[config.mk]
export PLATFORM = ihp-sg13g2
export DESIGN_NAME = panel_controller
export DESIGN_NICKNAME = d
export VERILOG_FILES = /design/src/rtl/pdp8_panel_pkg.sv /design/src/rtl/panel_edge.sv /design/src/rtl/panel_controller.sv
export SDC_FILE = /design/constraint.sdc
export NUM_CORES = 1
export LEC_CHECK = 0
export ABC_AREA = 0
export ABC_CLOCK_PERIOD_IN_PS = 1660
export BUFFER_PORTS_ARGS = -buffer_cell sg13g2_buf_2
export CAP_MARGIN = 0
export CORE_ASPECT_RATIO = 1.5
export CORE_MARGIN = 20
export CORE_UTILIZATION = 55
export DETAILED_ROUTE_END_ITERATION = 6
export PLACE_DENSITY = 0.84
export SKIP_LAST_GASP = 1
export SYNTH_ARGS = -nofsm -noshare
export SYNTH_HDL_FRONTEND = slang
export SYNTH_SLANG_ARGS = --single-unit
[constraint.sdc]
create_clock -name CLK -period 1.66 [get_ports CLK]
set_input_delay 0.083 -clock CLK [delete_from_list [all_inputs] [get_ports CLK]]
set_output_delay 0.083 -clock CLK [all_outputs]
set_load 0.02 [all_outputs]
[src/rtl/pdp8_panel_pkg.sv]
// Shared definitions for the PDP-8 style front panel: button indices,
// controller states and the command priority used to resolve simultaneous presses.
package pdp8_panel_pkg;

    localparam int BTN_W = 6;
    localparam int SW_W  = 12;

    localparam int BTN_LOADADDR = 0;
    localparam int BTN_DEPOSIT  = 1;
    localparam int BTN_EXAMINE  = 2;
    localparam int BTN_RUN      = 3;
    localparam int BTN_STOP     = 4;
    localparam int BTN_STEP     = 5;

    typedef enum logic [1:0] {
        ST_IDLE    = 2'd0,
        ST_WRITE   = 2'd1,
        ST_READ    = 2'd2,
        ST_RUNNING = 2'd3
    } state_t;

    typedef enum logic [2:0] {
        CMD_NONE,
        CMD_STOP,
        CMD_LOADADDR,
        CMD_DEPOSIT,
        CMD_EXAMINE,
        CMD_STEP,
        CMD_RUN
    } cmd_t;

    // Highest-priority command among this cycle's rising edges; the rest are discarded.
    function automatic cmd_t pick_cmd(input logic [BTN_W-1:0] rise);
        if (rise[BTN_STOP])          return CMD_STOP;
        else if (rise[BTN_LOADADDR]) return CMD_LOADADDR;
        else if (rise[BTN_DEPOSIT])  return CMD_DEPOSIT;
        else if (rise[BTN_EXAMINE])  return CMD_EXAMINE;
        else if (rise[BTN_STEP])     return CMD_STEP;
        else if (rise[BTN_RUN])      return CMD_RUN;
        else                         return CMD_NONE;
    endfunction

endpackage

[src/rtl/panel_edge.sv]
// Two-flop synchronizer with rising-edge detection. Edges stay masked until the
// pipeline has refilled after reset, so a level held through reset is not a press.
module panel_edge #(
    parameter int W = 6
) (
    input  logic         CLK,
    input  logic         RESET,
    input  logic [W-1:0] din,
    output logic [W-1:0] level,
    output logic [W-1:0] rise
);

    logic [W-1:0] s1_q, s1_d;
    logic [W-1:0] s2_q, s2_d;
    logic [W-1:0] prev_q, prev_d;
    logic [1:0]   fill_q, fill_d;

    always_comb begin
        s1_d   = din;
        s2_d   = s1_q;
        prev_d = s2_q;
        fill_d = (fill_q == 2'd3) ? fill_q : fill_q + 2'd1;
    end

    always_ff @(posedge CLK) begin
        if (RESET) begin
            s1_q   <= '0;
            s2_q   <= '0;
            prev_q <= '0;
            fill_q <= 2'd0;
        end else begin
            s1_q   <= s1_d;
            s2_q   <= s2_d;
            prev_q <= prev_d;
            fill_q <= fill_d;
        end
    end

    assign level = s2_q;
    assign rise  = (fill_q == 2'd3) ? (s2_q & ~prev_q) : '0;

endmodule

[src/rtl/panel_controller.sv]
// Front-panel controller: turns synchronized button presses into PC loads,
// memory deposit/examine transactions and CPU run/step control.
module panel_controller
    import pdp8_panel_pkg::*;
(
    input  logic              CLK,
    input  logic              RESET,
    input  logic [SW_W-1:0]   switches,
    input  logic [BTN_W-1:0]  buttons,
    output logic              mem_req,
    output logic              mem_we,
    output logic [SW_W-1:0]   mem_addr,
    output logic [SW_W-1:0]   mem_wdata,
    input  logic              mem_ack,
    input  logic [SW_W-1:0]   mem_rdata,
    output logic              cpu_run,
    output logic              cpu_step,
    input  logic [SW_W-1:0]   cpu_pc,
    output logic [SW_W-1:0]   green,
    output logic [SW_W-1:0]   red,
    output logic [SW_W-1:0]   yellow,
    output state_t            dbg_state
);

    logic [BTN_W-1:0] btn_level;
    logic [BTN_W-1:0] btn_rise;
    cmd_t             cmd;

    state_t          state_q, state_d;
    logic [SW_W-1:0] sw_s1_q, sw_s1_d;
    logic [SW_W-1:0] sw_s2_q, sw_s2_d;
    logic [SW_W-1:0] pc_q, pc_d;
    logic [SW_W-1:0] red_q, red_d;
    logic [SW_W-1:0] mem_wdata_q, mem_wdata_d;
    logic            mem_req_q, mem_req_d;
    logic            mem_we_q, mem_we_d;
    logic            cpu_run_q, cpu_run_d;
    logic            cpu_step_q, cpu_step_d;
    logic            step_dly_q, step_dly_d;

    panel_edge #(.W(BTN_W)) u_btn_edge (
        .CLK   (CLK),
        .RESET (RESET),
        .din   (buttons),
        .level (btn_level),
        .rise  (btn_rise)
    );

    assign cmd = pick_cmd(btn_rise);

    always_comb begin
        state_d     = state_q;
        sw_s1_d     = switches;
        sw_s2_d     = sw_s1_q;
        pc_d        = pc_q;
        red_d       = red_q;
        mem_wdata_d = mem_wdata_q;
        mem_req_d   = mem_req_q;
        mem_we_d    = mem_we_q;
        cpu_run_d   = cpu_run_q;
        cpu_step_d  = 1'b0;
        step_dly_d  = cpu_step_q;

        // Pick up the CPU's PC once the stepped instruction has had a cycle to retire.
        if (step_dly_q) begin
            pc_d = cpu_pc;
        end

        case (state_q)
            ST_IDLE: begin
                case (cmd)
                    CMD_LOADADDR: pc_d = sw_s2_q;
                    CMD_DEPOSIT: begin
                        mem_wdata_d = sw_s2_q;
                        mem_req_d   = 1'b1;
                        mem_we_d    = 1'b1;
                        state_d     = ST_WRITE;
                    end
                    CMD_EXAMINE: begin
                        mem_req_d = 1'b1;
                        mem_we_d  = 1'b0;
                        state_d   = ST_READ;
                    end
                    CMD_STEP: cpu_step_d = 1'b1;
                    CMD_RUN: begin
                        cpu_run_d = 1'b1;
                        state_d   = ST_RUNNING;
                    end
                    default: ;
                endcase
            end
            ST_WRITE, ST_READ: begin
                // STOP abandons the access even if the acknowledge lands in the same cycle.
                if (cmd == CMD_STOP) begin
                    mem_req_d = 1'b0;
                    mem_we_d  = 1'b0;
                    state_d   = ST_IDLE;
                end else if (mem_ack) begin
                    red_d     = (state_q == ST_WRITE) ? mem_wdata_q : mem_rdata;
                    pc_d      = pc_q + 12'd1;
                    mem_req_d = 1'b0;
                    mem_we_d  = 1'b0;
                    state_d   = ST_IDLE;
                end
            end
            ST_RUNNING: begin
                if (cmd == CMD_STOP) begin
                    cpu_run_d = 1'b0;
                    pc_d      = cpu_pc;
                    state_d   = ST_IDLE;
                end
            end
            default: state_d = ST_IDLE;
        endcase
    end

    always_ff @(posedge CLK) begin
        if (RESET) begin
            state_q     <= ST_IDLE;
            sw_s1_q     <= '0;
            sw_s2_q     <= '0;
            pc_q        <= '0;
            red_q       <= '0;
            mem_wdata_q <= '0;
            mem_req_q   <= 1'b0;
            mem_we_q    <= 1'b0;
            cpu_run_q   <= 1'b0;
            cpu_step_q  <= 1'b0;
            step_dly_q  <= 1'b0;
        end else begin
            state_q     <= state_d;
            sw_s1_q     <= sw_s1_d;
            sw_s2_q     <= sw_s2_d;
            pc_q        <= pc_d;
            red_q       <= red_d;
            mem_wdata_q <= mem_wdata_d;
            mem_req_q   <= mem_req_d;
            mem_we_q    <= mem_we_d;
            cpu_run_q   <= cpu_run_d;
            cpu_step_q  <= cpu_step_d;
            step_dly_q  <= step_dly_d;
        end
    end

    assign mem_req   = mem_req_q;
    assign mem_we    = mem_we_q;
    assign mem_addr  = pc_q;
    assign mem_wdata = mem_wdata_q;
    assign cpu_run   = cpu_run_q;
    assign cpu_step  = cpu_step_q;
    assign red       = red_q;
    assign green     = (state_q == ST_RUNNING) ? cpu_pc : pc_q;
    assign yellow    = {cpu_run_q, (state_q == ST_WRITE) || (state_q == ST_READ), 4'b0000, btn_level};
    assign dbg_state = state_q;

endmodule

Word-level counts from Yosys, hierarchy flattened:

Index checks and enable logic that the tools add are counted.

* add/sub/neg operators: 2
* equality and inequality tests: 16
* muxes and demuxes: 30
* bitwise gates (word level): 4
* reductions and logical operators: 13

Operator list (count)
* two-way mux 12 bit: 7
* one-hot mux 12 bit (3 select lines): 1
* two-way mux 3 bit: 6
* AND reduction 3 bit: 5
* adder 12 x 1 -> 12 bit (second input constant): 1
* one-hot mux 2 bit (3 select lines): 2
* == test 3 bit (second input constant): 3
* one-hot mux 1 bit (2 select lines): 4
* AND 6 bit: 1
* == test 2 bit (second input constant): 3
* == test 3 x 2 -> 1 bit (second input constant): 2
* two-way mux 1 bit: 6
* two-way mux 2 bit: 3
* two-way mux 6 bit: 1
* inverter 6 bit: 1
* OR reduction 2 bit: 3
* inequality test 2 bit (second input constant): 2
* inequality test 4 x 1 -> 1 bit (second input constant): 1
* nonzero test 2 bit: 2
* == test 3 x 1 -> 1 bit (second input constant): 1
* inequality test 3 x 1 -> 1 bit (second input constant): 1
* inequality test 3 bit (second input constant): 1
* adder 2 x 1 -> 2 bit (second input constant): 1
* == test 2 x 1 -> 1 bit (second input constant): 1
* 5 further kinds: 6

* bits in registers: 87
* input port bits: 45
* output and inout port bits: 66
* word-level logic and storage cells: 80

Logic depth before layout (Yosys ltp):

Gate-level depths: netlist of run 1.

* depth after elaboration: 13
* gate-level depth with buffers: 8
* mapped depth without buffers: 5

By module:

Synthesis of run 1 repeated with hierarchy kept, for this count alone.

* cell total of the unflattened synthesis: 413
* area total of the unflattened synthesis: 7644.0 sq um

By module, submodules not included
* panel_controller: instances 1, cells an instance 355, area an instance 6348.5 sq um, sequential area each 3282.2 sq um
* panel_edge: instances 1, cells an instance 58, area an instance 1295.5 sq um, sequential area each 979.8 sq um

Worst setup path after synthesis of run 1:

Ideal clock, no wire load.

* path type: reg2reg
* from: reg u_btn_edge.s2_q[3] (netlist: u_btn_edge.level[3])
* to: reg mem_wdata_q[2] (netlist: mem_wdata[2])
* setup time: 0.122 ns
* data arrival time: 1.195 ns
* data required time: 1.538 ns
* slack: 0.343 ns
* stages on the path, launching flop included: 8
* buffers on the path: 2
* clock period less this slack: 1.317 ns
* cells stage by stage: dfrbpq_1 -> nor2b_1 -> nand4_1 -> a221oi_1 -> and2_1 -> buf_8 -> buf_16 -> mux2_1

* word-level cells in the longest chain between the ends: 10

RTL lines
* start, declared: line panel_edge.sv:14 `logic [W-1:0] s2_q, s2_d;`
* start signal, assigned: line panel_edge.sv:28 `s2_q <= '0;`
* start signal, assigned: line panel_edge.sv:33 `s2_q <= s2_d;`
* AND 6 bit: line panel_edge.sv:40 `assign rise = (fill_q == 2'd3) ? (s2_q & ~prev_q) : '0;`
* two-way mux 6 bit: line panel_edge.sv:40
* two-way mux 3 bit: line pdp8_panel_pkg.sv:39 `else if (rise[BTN_RUN]) return CMD_RUN;`
* two-way mux 3 bit: line pdp8_panel_pkg.sv:38 `else if (rise[BTN_STEP]) return CMD_STEP;`
* two-way mux 3 bit: line pdp8_panel_pkg.sv:37 `else if (rise[BTN_EXAMINE]) return CMD_EXAMINE;`
* two-way mux 3 bit: line pdp8_panel_pkg.sv:36 `else if (rise[BTN_DEPOSIT]) return CMD_DEPOSIT;`
* two-way mux 3 bit: line pdp8_panel_pkg.sv:35 `else if (rise[BTN_LOADADDR]) return CMD_LOADADDR;`
* two-way mux 3 bit: line pdp8_panel_pkg.sv:34 `if (rise[BTN_STOP]) return CMD_STOP;`
* == test 3 x 2 -> 1 bit: line panel_controller.sv:71 `case (cmd)`
* AND reduction 2 bit (no source line)
* end signal, assigned: line panel_controller.sv:136 `mem_wdata_q <= mem_wdata_d;`
* end, declared: line panel_controller.sv:34 `logic [SW_W-1:0] mem_wdata_q, mem_wdata_d;`

No other way between the ends.
A chain may end at the register's enable or synchronous reset.

Worst setup path after layout of run 1:

* from: reg state_q[1] (netlist: dbg_state[1])
* to: out green[10]

* word-level cells in the longest chain between the ends: 2

RTL lines
* start, declared: line panel_controller.sv:29 `state_t state_q, state_d;`
* start signal, assigned: line panel_controller.sv:131 `state_q <= state_d;`
* == test 2 bit: line panel_controller.sv:152 `assign green = (state_q == ST_RUNNING) ? cpu_pc : pc_q;`
* two-way mux 12 bit: line panel_controller.sv:152
* end, declared: line panel_controller.sv:19 `output logic [SW_W-1:0] green,`

No other way between the ends.

==> impl_metrics.py, run 1 <==
metrics = {
    "run_status": {
        "status": "complete, but fails checks",
        "violations": "max-fanout violations",
    },
    "floorplan": {
        "dieArea_mm2": 0.02594,
        "fp.coreArea_mm2": 0.01407,
        "io_pins": 111,
        "nWellTaps": 0,
        "rows": 38,
        "die_y_um": 187.5,
        "fp.dieW_um": 138.3,
        "start_util": 0.5672,
    },
    "grt": {
        "grt_pass1_vias": 3616,
        "grt_overflow": 0,
        "grtUsageTotal": 0.08902,
        "grt_pass1_wl_mm": 25.38,
        "antenna_found_initial": 0,
        "grt_max_degree": 17,
    },
    "placed_design": {
        "dp_slack_ns": 0.2277,
        "place_area_mm2": 0.009477,
        "gp_congestion": 0.5283,
        "port_buffers": 106,
        "hpwl_mm": 12.86,
        "dp_cells": 634,
    },
    "final_layout": {
        "areaGrowthSynthToFinish_pct": 32.68,
        "layout-drive-gt1-share": 0.1885,
        "final_cell_area_mm2": 0.01059,
        "nets": 717,
        "instances_no_fill": 679,
        "utilization": 0.7526,
        "diodes": 0,
    },
    "timing": {
        "min_period_over_period": 0.9111,
        "hold_slack_ns": 0.03105,
        "fin_skew_ns": 0.009126,
        "fmax_mhz": 661.2,
        "min_period_ns": 1.512,
        "setup_violations": 0,
        "fin_ws_ns": 0.1476,
        "totalNegativeSetupSlack_ns": 0,
        "relSlewSlack": 0.8651,
        "slew_violations": 0,
        "rsz0062_at_grt": "false",
        "drv_fanout": 1,
        "finalHoldViolCount": 0,
        "worstMarginPinSlew_ns": 0.3383,
    },
    "cts": {
        "cts_resized": 0,
        "clkLatencyLatePin_ns": 0.30,
        "post-cts-setup-buffers": 0,
        "cts_tree": "built",
        "clock-sinks": 87,
        "clk_pin_slew_ns": 0.03,
        "cts-root-buf": "buf_8",
        "ctsLongestPathBuffers": 2,
        "cts_buffers": 17,
        "htree_levels": 4,
    },
    "routing": {
        "highest_layer": "Metal4",
        "dr_wl_metal3_mm": 5.981,
        "viasPerCell": 5.423,
        "drt_iter0_markers": 224,
        "wl_metal4_um": 653,
        "drc_errors": 0,
        "drt.antenna.violating_nets": 0,
        "vias": 3682,
        "routed_wl_mm": 16.54,
        "routedWlPerCell_um": 24.35,
        "metal2_length_mm": 9.901,
        "drt_pass1_iterations": 4,
    },
    "synthesis": {
        "synth-main-ff-cell": "dfrbpq_1",
        "yosysSeqAreaShare": 0.5342,
        "syn-cell-area_mm2": 0.007978,
        "ys_seq_elements": 87,
        "yosysUniqueCellTypes": 31,
        "yosysWarnings": 1,
        "syn_avg_cell_area_um2": 18.01,
        "syn-instance-count": 443,
    },
    "run": {
        "cap_violations": 0,
    },
    "setup_path": {
        "cpLargestDelayFamily": "buffers and inverters",
        "crit_path_start": "dbg_state[1]",
        "worst_setup_path_start_kind": "flop",
        "critPathKind": "reg2out",
        "critPathMaxFanout": 8,
        "slowest_delay_ns": 0.23,
        "cp_slowest_cell": "dfrbpq_1",
        "cp_cell_sequence": "buf_1 -> and2_1 -> buf_1 -> mux2_1 -> buf_2",
        "rr_startpoint": "u_btn_edge.fill_q[0]",
        "crit_buf_inv": 3,
        "critical_path_arrival_ns": 1.43,
        "endpoint_kind": "output pin",
        "crit_path_frequent_cell": "buf_1",
        "critical_path_required_ns": 1.58,
    },
    "power_and_ir_drop": {
        "power_mw": 5.305,
        "vdd_drop_max_v": 0.005161,
        "leakage_nw": 295.1,
        "p_per_area_mw_per_mm2": 501.1,
    },
    "worst_hold_path": {
        "min_from": "cpu_pc[6]",
        "min-delay-path-class": "in2reg",
    },
}
## synth_stat cells (2+ instances only)
cell type	number	share of area
nor3_2	2	0.0041
xor2_1	3	0.0055
nor2b_1	72	0.082
nand2_1	29	0.026
nor2_1	27	0.025
nand2b_1	11	0.013
and2_1	14	0.016
dfrbpq_1	87	0.53
buf_8	2	0.0059
nand4_1	5	0.0068
a22oi_1	5	0.0068
mux2_1	46	0.10
buf_2	6	0.0068
o21ai_1	12	0.014
buf_1	31	0.028
nand3_1	7	0.0080
a21o_1	2	0.0032
inv_1	9	0.0061
nor3_1	21	0.024
a221oi_1	13	0.024
xnor2_1	8	0.015
nor4_1	2	0.0027
a21oi_1	21	0.024
## path summary, 6_finish.rpt
path | end | slack [ns] | cells after the start
worst min-delay path | mem_addr[6] | 0.03 | 3
worst max-delay path | green[10] | 0.15 | 5
worst max register to register | mem_wdata[7] | 0.18 | 7
worst min register to register | sw_s2_q[2] | 0.26 | 1
## flip-flops by register name, indices dropped and copies added, names as in the netlist
register and cells:
mem_wdata 12, cpu_step 1, red 12, dbg_state 2, u_btn_edge.s1_q 6, u_btn_edge.fill_q 2
mem_we 1, sw_s2_q 12, cpu_run 1, u_btn_edge.level 6, step_dly_q 1, u_btn_edge.prev_q 6
mem_req 1, sw_s1_q 12, mem_addr 12
## cells in the final DEF, fill, tap and decap left out, types with 7 or more instances in the layout
cell type / netlist / routed
a21oi_1: 21 / 21
a221oi_1: 13 / 13
and2_1: 14 / 14
buf_1: 31 / 35
buf_16: 1 / 16
buf_2: 6 / 107
dfrbpq_1: 87 / 87
dlygate4sd3_1: 0 / 19
inv_1: 9 / 18
mux2_1: 46 / 46
nand2_1: 29 / 29
nand2b_1: 11 / 11
nand3_1: 7 / 7
nor2_1: 27 / 27
nor2b_1: 72 / 72
nor3_1: 21 / 21
o21ai_1: 12 / 12
tiehi: 1 / 87
xnor2_1: 8 / 8
## routing by layer
layer	up-vias	global-route usage
Metal2	1639	0.2608
Metal5	-	0
Metal4	0	0.001594
Metal3	106	0.1127
Metal1	1937	-
## worst min-delay path, stage by stage
cell	delay (ns)
buf_2	0.07
a22oi_1	0.06
a21oi_1	0.07
## where the power goes
part	internal (mW)	switching (mW)	total (mW)
clock network	1.46	0.650	2.11
logic	0.128	0.140	0.269
registers	2.91	0.0222	2.93
## area by class of cell
cell class | instances | area (um^2)
repair buffers | 161 | 1535
multi-input cells | 305 | 3280
clock buffers | 17 | 749.3
fillers | 592 | 3480
tie cells | 91 | 660.4
inverters | 9 | 48.99
flip-flops and latches | 87 | 4262
clock inverters | 9 | 48.99
## cell families (layout without fill, tap and decap cells)
kind of cell,count (synthesis),after routing,synth area share
simple gates,195,195,0.2154
flops,87,87,0.5342
compound gates,53,53,0.07116
buf+inv,49,196,0.05276
mux,46,46,0.1046
xor+xnor,11,11,0.02001
other cells,2,91,0.001819
## timing repair
| action | CTS | global route |
|---|---|---|
| hold endpoints to repair | 19 | 0 |
| setup endpoints to repair | 0 | 0 |
| hold buffers | 19 | 0 |
(Power assumes the default switching activity.)
==> run 2, diff against run 1 <==
--- a/config.mk
+++ b/config.mk
@@ -5,8 +5,7 @@
 export SDC_FILE = /design/constraint.sdc
 export NUM_CORES = 1
 export LEC_CHECK = 0
-export ABC_AREA = 0
-export ABC_CLOCK_PERIOD_IN_PS = 1660
+export ABC_CLOCK_PERIOD_IN_PS = 1500
 export BUFFER_PORTS_ARGS = -buffer_cell sg13g2_buf_2
 export CAP_MARGIN = 0
 export CORE_ASPECT_RATIO = 1.5
==> constraint.sdc (replaced) <==
create_clock -name CLK -period 1.5 [get_ports CLK]
set_input_delay 0.075 -clock CLK [delete_from_list [all_inputs] [get_ports CLK]]
set_output_delay 0.075 -clock CLK [all_outputs]
set_load 0.02 [all_outputs]
==> run 2 against run 1 <==
The flow still finishes with violations (max-fanout violations). Final cell count rose by 0.59%. Sequential cell count did not move. Utilization rose by 0.44 points. Combinational power rose by 12%. Sequential power rose by 11%. Setup slack got worse by 0.053 ns. Clock-buffer cell count did not move. Design area rose by 0.58%. Worst hold slack got worse by 0.010 ns. Highest routed layer unchanged.
==> impl_metrics.py, run 2 (synthesis results as in run 1) <==
metrics = {
    "routing": {
        "drc_errors": 0,
        "drt_pass1_iterations": 4,
        "wl_metal4_um": 833,
        "routedWlPerCell_um": 24.35,
        "drt_iter0_markers": 270,
        "vias": 3706,
        "viasPerCell": 5.426,
        "dr_wl_metal3_mm": 5.911,
        "routed_wl_mm": 16.63,
        "metal2_length_mm": 9.888,
        "drt.antenna.violating_nets": 0,
    },
    "floorplan": {
        "io_pins": 111,
        "fp.coreArea_mm2": 0.01407,
        "start_util": 0.5672,
        "nWellTaps": 0,
        "dieArea_mm2": 0.02594,
        "rows": 38,
        "fp.dieW_um": 138.3,
        "die_y_um": 187.5,
    },
    "timing": {
        "finalHoldViolCount": 0,
        "setup_violations": 0,
        "rsz0062_at_grt": "false",
        "fin_skew_ns": 0.006462,
        "min_period_over_period": 0.9372,
        "totalNegativeSetupSlack_ns": 0,
        "min_period_ns": 1.406,
        "drv_fanout": 1,
        "fmax_mhz": 711.3,
        "slew_violations": 0,
        "relSlewSlack": 0.8636,
        "worstMarginPinSlew_ns": 0.3421,
    },
    "cts": {
        "cts-root-buf": "buf_8",
        "clock-sinks": 87,
        "cts_tree": "built",
        "cts_buffers": 17,
        "post-cts-setup-buffers": 0,
        "clk_pin_slew_ns": 0.03,
        "ctsLongestPathBuffers": 2,
        "clkLatencyLatePin_ns": 0.30,
        "htree_levels": 4,
    },
    "grt": {
        "grtUsageTotal": 0.08841,
        "antenna_found_initial": 0,
        "grt_overflow": 0,
        "grt_max_degree": 17,
        "grt_pass1_wl_mm": 25.31,
        "grt_pass1_vias": 3615,
    },
    "final_layout": {
        "diodes": 0,
        "multi_input_area_mm2": 0.003286,
        "final_common_cell": "buf_2",
        "layout-drive-gt1-share": 0.2035,
        "seqCellArea_mm2": 0.004266,
        "areaGrowthSynthToFinish_pct": 33.45,
        "nets": 721,
        "final_cell_mix": "buf_2 (112), tiehi (87), dfrbpq_1 (85)",
        "final_cell_area_mm2": 0.01065,
        "fillers": 602,
    },
    "placed_design": {
        "gp_congestion": 0.5320,
        "hpwl_mm": 13.08,
        "port_buffers": 106,
        "place_area_mm2": 0.009518,
    },
    "setup_path": {
        "critPathKind": "reg2out",
        "critical_path_required_ns": 1.42,
        "crit_buf_inv": 3,
        "cpLargestDelayFamily": "buffers and inverters",
        "worst_setup_path_start_kind": "flop",
        "critPathMaxFanout": 8,
        "crit_path_frequent_cell": "buf_1",
        "critical_path_arrival_ns": 1.33,
        "endpoint_kind": "output pin",
        "cp_slowest_cell": "dfrbpq_2",
        "cp_cell_sequence": "buf_1 -> and2_1 -> buf_1 -> mux2_1 -> buf_2",
        "slowest_delay_ns": 0.22,
    },
    "power_and_ir_drop": {
        "p_sw_mw": 0.8967,
        "combPwrFrac": 0.051,
        "sw_frac_of_total": 0.1527,
        "power_frac_clock": 0.397,
        "seqPwrFrac": 0.552,
        "vdd_drop_max_v": 0.006272,
        "internal_power_mw": 4.975,
        "p_per_area_mw_per_mm2": 551.5,
        "leakage_nw": 292.1,
    },
    "run_status": {
        "status": "complete, but fails checks",
        "violations": "max-fanout violations",
    },
    "run": {
        "cap_violations": 0,
    },
    "worst_hold_path": {
        "min-delay-path-class": "in2reg",
    },
}
run 2: cell count changes in the layout (fill, tap and decap cells not counted):
| cell | change |
|---|---|
| dfrbpq_1 | -2 |
| and2_1 | -1 |
| buf_4 | +2 |
| buf_2 | +5 |
| nor2b_1 | -1 |
| and2_2 | +1 |
| nor2b_2 | +1 |
| buf_1 | -3 |
| dfrbpq_2 | +2 |
run 2: layout make-up:
class                      instances  share of cell area
clock buffer                      17             0.07038
tie                               91             0.06203
multi-input combinational        305              0.3086
sequential                        87              0.4006
clock inverter                     9            0.004601
inverter                           9            0.004601
timing repair buffer             165              0.1491
run 2: power by group through the flow:
stage          Combinational (mW)  Sequential, mW  Clock (mW)
6_report                    0.301            3.24        2.33
5_1_grt                     0.329            3.24        2.44
3_5_place_dp                0.262            3.27           0
2_1_floorplan               0.159            3.27           0
3_3_place_gp                0.255            3.26           0
4_1_cts                     0.295            3.24        2.36
run 2: stage by stage:
step	hold slack, ns	power (mW)	util	setup slack, ns	instances
detailed placement	0.2294	3.529	0.6767	0.09948	638
CTS	0.006242	5.897	0.7557	0.02015	683
global route	0.007483	6.016	0.7570	0.008633	683
global placement	0.2280	3.519	0.6767	0.1968	638
floorplan	0.1651	3.428	-	0.1829	532
finish	0.02100	5.872	0.7570	0.09415	683
run 2: tightest hold or removal path, delay by kind of cell:
| kind | cells | cell delay [ns] |
|---|---|---|
| buffers and inverters | 1 | 0.07 |
| AO/OA/AOI/OAI | 2 | 0.14 |
run 2: what timing repair did:
action,4_1_cts,5_1_grt
setup endpoints to repair,2,16
hold endpoints to repair,20,0
resized for setup,1,7
hold buffers,19,0
run 2: path summary, 6_finish.rpt:
path | from | endpoint | slack, ns | depth (start not counted)
worst max-delay path | dbg_state[1] | green[10] | 0.09 | 5
worst min-delay path | cpu_pc[6] | mem_addr[6] | 0.02 | 3
worst max register to register | u_btn_edge.level[3] | mem_wdata[11] | 0.10 | 6
worst min register to register | sw_s1_q[6] | sw_s2_q[6] | 0.26 | 1
run 2: metal layers:
metal,vias to the layer above,track usage,share of wire
Metal1,1936,-,-
Metal3,130,0.1086,0.36
Metal5,-,0,0
Metal2,1640,0.2606,0.59
Metal4,0,0.004252,0.050
==> run 3, diff against run 2 <==
--- a/config.mk
+++ b/config.mk
@@ -12,7 +12,7 @@
 export CORE_MARGIN = 20
 export CORE_UTILIZATION = 55
 export DETAILED_ROUTE_END_ITERATION = 6
-export PLACE_DENSITY = 0.84
+export PLACE_DENSITY = 0.92
 export SKIP_LAST_GASP = 1
 export SYNTH_ARGS = -nofsm -noshare
 export SYNTH_HDL_FRONTEND = slang
==> run 3 against run 2 <==
Wire length is essentially flat. Design area shrank 0.15%. Maximum frequency is 0.92% higher. Combinational power about the same. Global-route usage is 0.24 points higher. The run still ends with max-fanout violations unresolved. Critical path type is now reg2reg. Setup slack gained 0.013 ns. Critical endpoint is now mem_wdata[4]. Utilization is 0.12 points lower. Sequential cell count unchanged. Clock power about the same. Sequential power about the same. Total power is 0.18% lower.
==> impl_metrics.py, run 3 (synthesis results as in run 1) <==
metrics = {
    "run_status": {
        "status": "complete, but fails checks",
        "violations": "max-fanout violations",
    },
    "timing": {
        "finalHoldViolCount": 0,
        "rsz0062_at_grt": "false",
        "totalNegativeSetupSlack_ns": 0,
        "drv_fanout": 1,
        "relSlewSlack": 0.8643,
        "worstMarginPinSlew_ns": 0.3403,
        "min_period_over_period": 0.9287,
        "min_period_ns": 1.393,
        "slew_violations": 0,
        "fin_skew_ns": 0.008232,
        "fin_ws_ns": 0.1070,
        "setup_violations": 0,
        "fmax_mhz": 717.9,
    },
    "setup_path": {
        "endpoint_kind": "flop",
        "worst_setup_path_start_kind": "flop",
        "critPathMaxFanout": 8,
        "critical_path_arrival_ns": 1.57,
        "critPathKind": "reg2reg",
        "critical_path_required_ns": 1.68,
    },
    "final_layout": {
        "seqCellArea_mm2": 0.004262,
        "utilization": 0.7558,
        "layout-drive-gt1-share": 0.2012,
        "nets": 719,
        "areaGrowthSynthToFinish_pct": 33.25,
        "fillers": 599,
        "final_common_cell": "buf_2",
        "final_cell_area_mm2": 0.01063,
        "multi_input_area_mm2": 0.003282,
        "final_cell_mix": "buf_2 (114), dfrbpq_1 (87), tiehi (87)",
        "diodes": 0,
    },
    "power_and_ir_drop": {
        "vdd_drop_max_v": 0.007874,
        "p_per_area_mw_per_mm2": 551.3,
        "leakage_nw": 292.8,
    },
    "worst_hold_path": {
        "min-delay-path-class": "in2reg",
    },
    "routing": {
        "routed_wl_mm": 16.64,
        "dr_wl_metal3_mm": 5.913,
        "vias": 3705,
        "drt_iter0_markers": 209,
        "wl_metal4_mm": 1.148,
        "routedWlPerCell_um": 24.43,
        "drt_pass1_iterations": 4,
        "drc_errors": 0,
        "drt.antenna.violating_nets": 0,
        "viasPerCell": 5.441,
        "highest_layer": "Metal4",
        "metal2_length_mm": 9.573,
    },
    "grt": {
        "grt_max_degree": 17,
        "grt_pass1_wl_mm": 25.85,
        "antenna_found_initial": 0,
        "grtUsageTotal": 0.09079,
        "grt_pass1_vias": 3630,
        "grt_overflow": 0,
    },
    "cts": {
        "cts_tree": "built",
        "post-cts-setup-buffers": 0,
        "clock-sinks": 87,
        "clkLatencyLatePin_ns": 0.30,
        "cts-root-buf": "buf_8",
        "cts_buffers": 17,
        "htree_levels": 4,
        "clk_pin_slew_ns": 0.03,
        "ctsLongestPathBuffers": 2,
    },
    "floorplan": {
        "dieArea_mm2": 0.02594,
        "die_y_um": 187.5,
        "fp.coreArea_mm2": 0.01407,
        "nWellTaps": 0,
        "io_pins": 111,
        "start_util": 0.5672,
        "fp.dieW_um": 138.3,
        "rows": 38,
    },
    "placed_design": {
        "place_area_mm2": 0.009511,
        "dp_slack_ns": 0.1446,
        "hpwl_mm": 13.08,
        "port_buffers": 106,
        "gp_congestion": 0.5312,
    },
    "run": {
        "cap_violations": 0,
    },
}
-- run 3: cell type report --
cell class,count,share of cell area
Sequential cell,87,0.4009
Multi-Input combinational cell,305,0.3088
Timing Repair Buffer,163,0.1485
Clock buffer,17,0.07049
Tie cell,91,0.06213
Clock inverter,9,0.004608
Inverter,9,0.004608
-- run 3: worst max-delay path: stages, from the launching register on --
cell and delay (ns):
dfrbpq_1 0.19, nor2b_1 0.14, nand4_1 0.19, a221oi_1 0.22, and2_1 0.24, buf_8 0.14, mux2_1 0.16
-- run 3: metrics by stage --
step / power, mW / hold slack [ns] / instances
after detailed placement: 3.526 / 0.2290 / 636
after global routing: 6.018 / 0.04252 / 681
final: 5.861 / 0.04874 / 681
after global placement: 3.516 / 0.2285 / 636
after CTS: 5.889 / 0.03457 / 681
after floorplan: 3.428 / 0.1651 / 532
-- run 3: metal layers --
layer   GRT usage  vias up
Metal1          -     1939
Metal2     0.2647     1605
Metal3     0.1127      161
Metal4   0.005846        0
Metal5          0        -
-- run 3: path summary, 6_finish.rpt --
kind,from,endpoint,slack [ns],depth (start not counted)
setup / recovery,u_btn_edge.level[3],mem_wdata[4],0.11,6
hold / removal,cpu_pc[6],mem_addr[6],0.05,3
setup reg to reg,u_btn_edge.level[3],mem_wdata[4],0.11,6
hold reg to reg,sw_s1_q[11],sw_s2_q[11],0.26,1
-- run 3: power breakdown --
part / internal [mW] / switching (mW)
clock network: 1.61 / 0.709
registers: 3.22 / 0.0234
logic: 0.143 / 0.156
-- run 3: what timing repair did --
item                       CTS  global route
hold endpoints to repair    20             0
setup endpoints to repair    2            11
gates resized for setup      3             3
hold buffers                19             0
cloned                       0             0
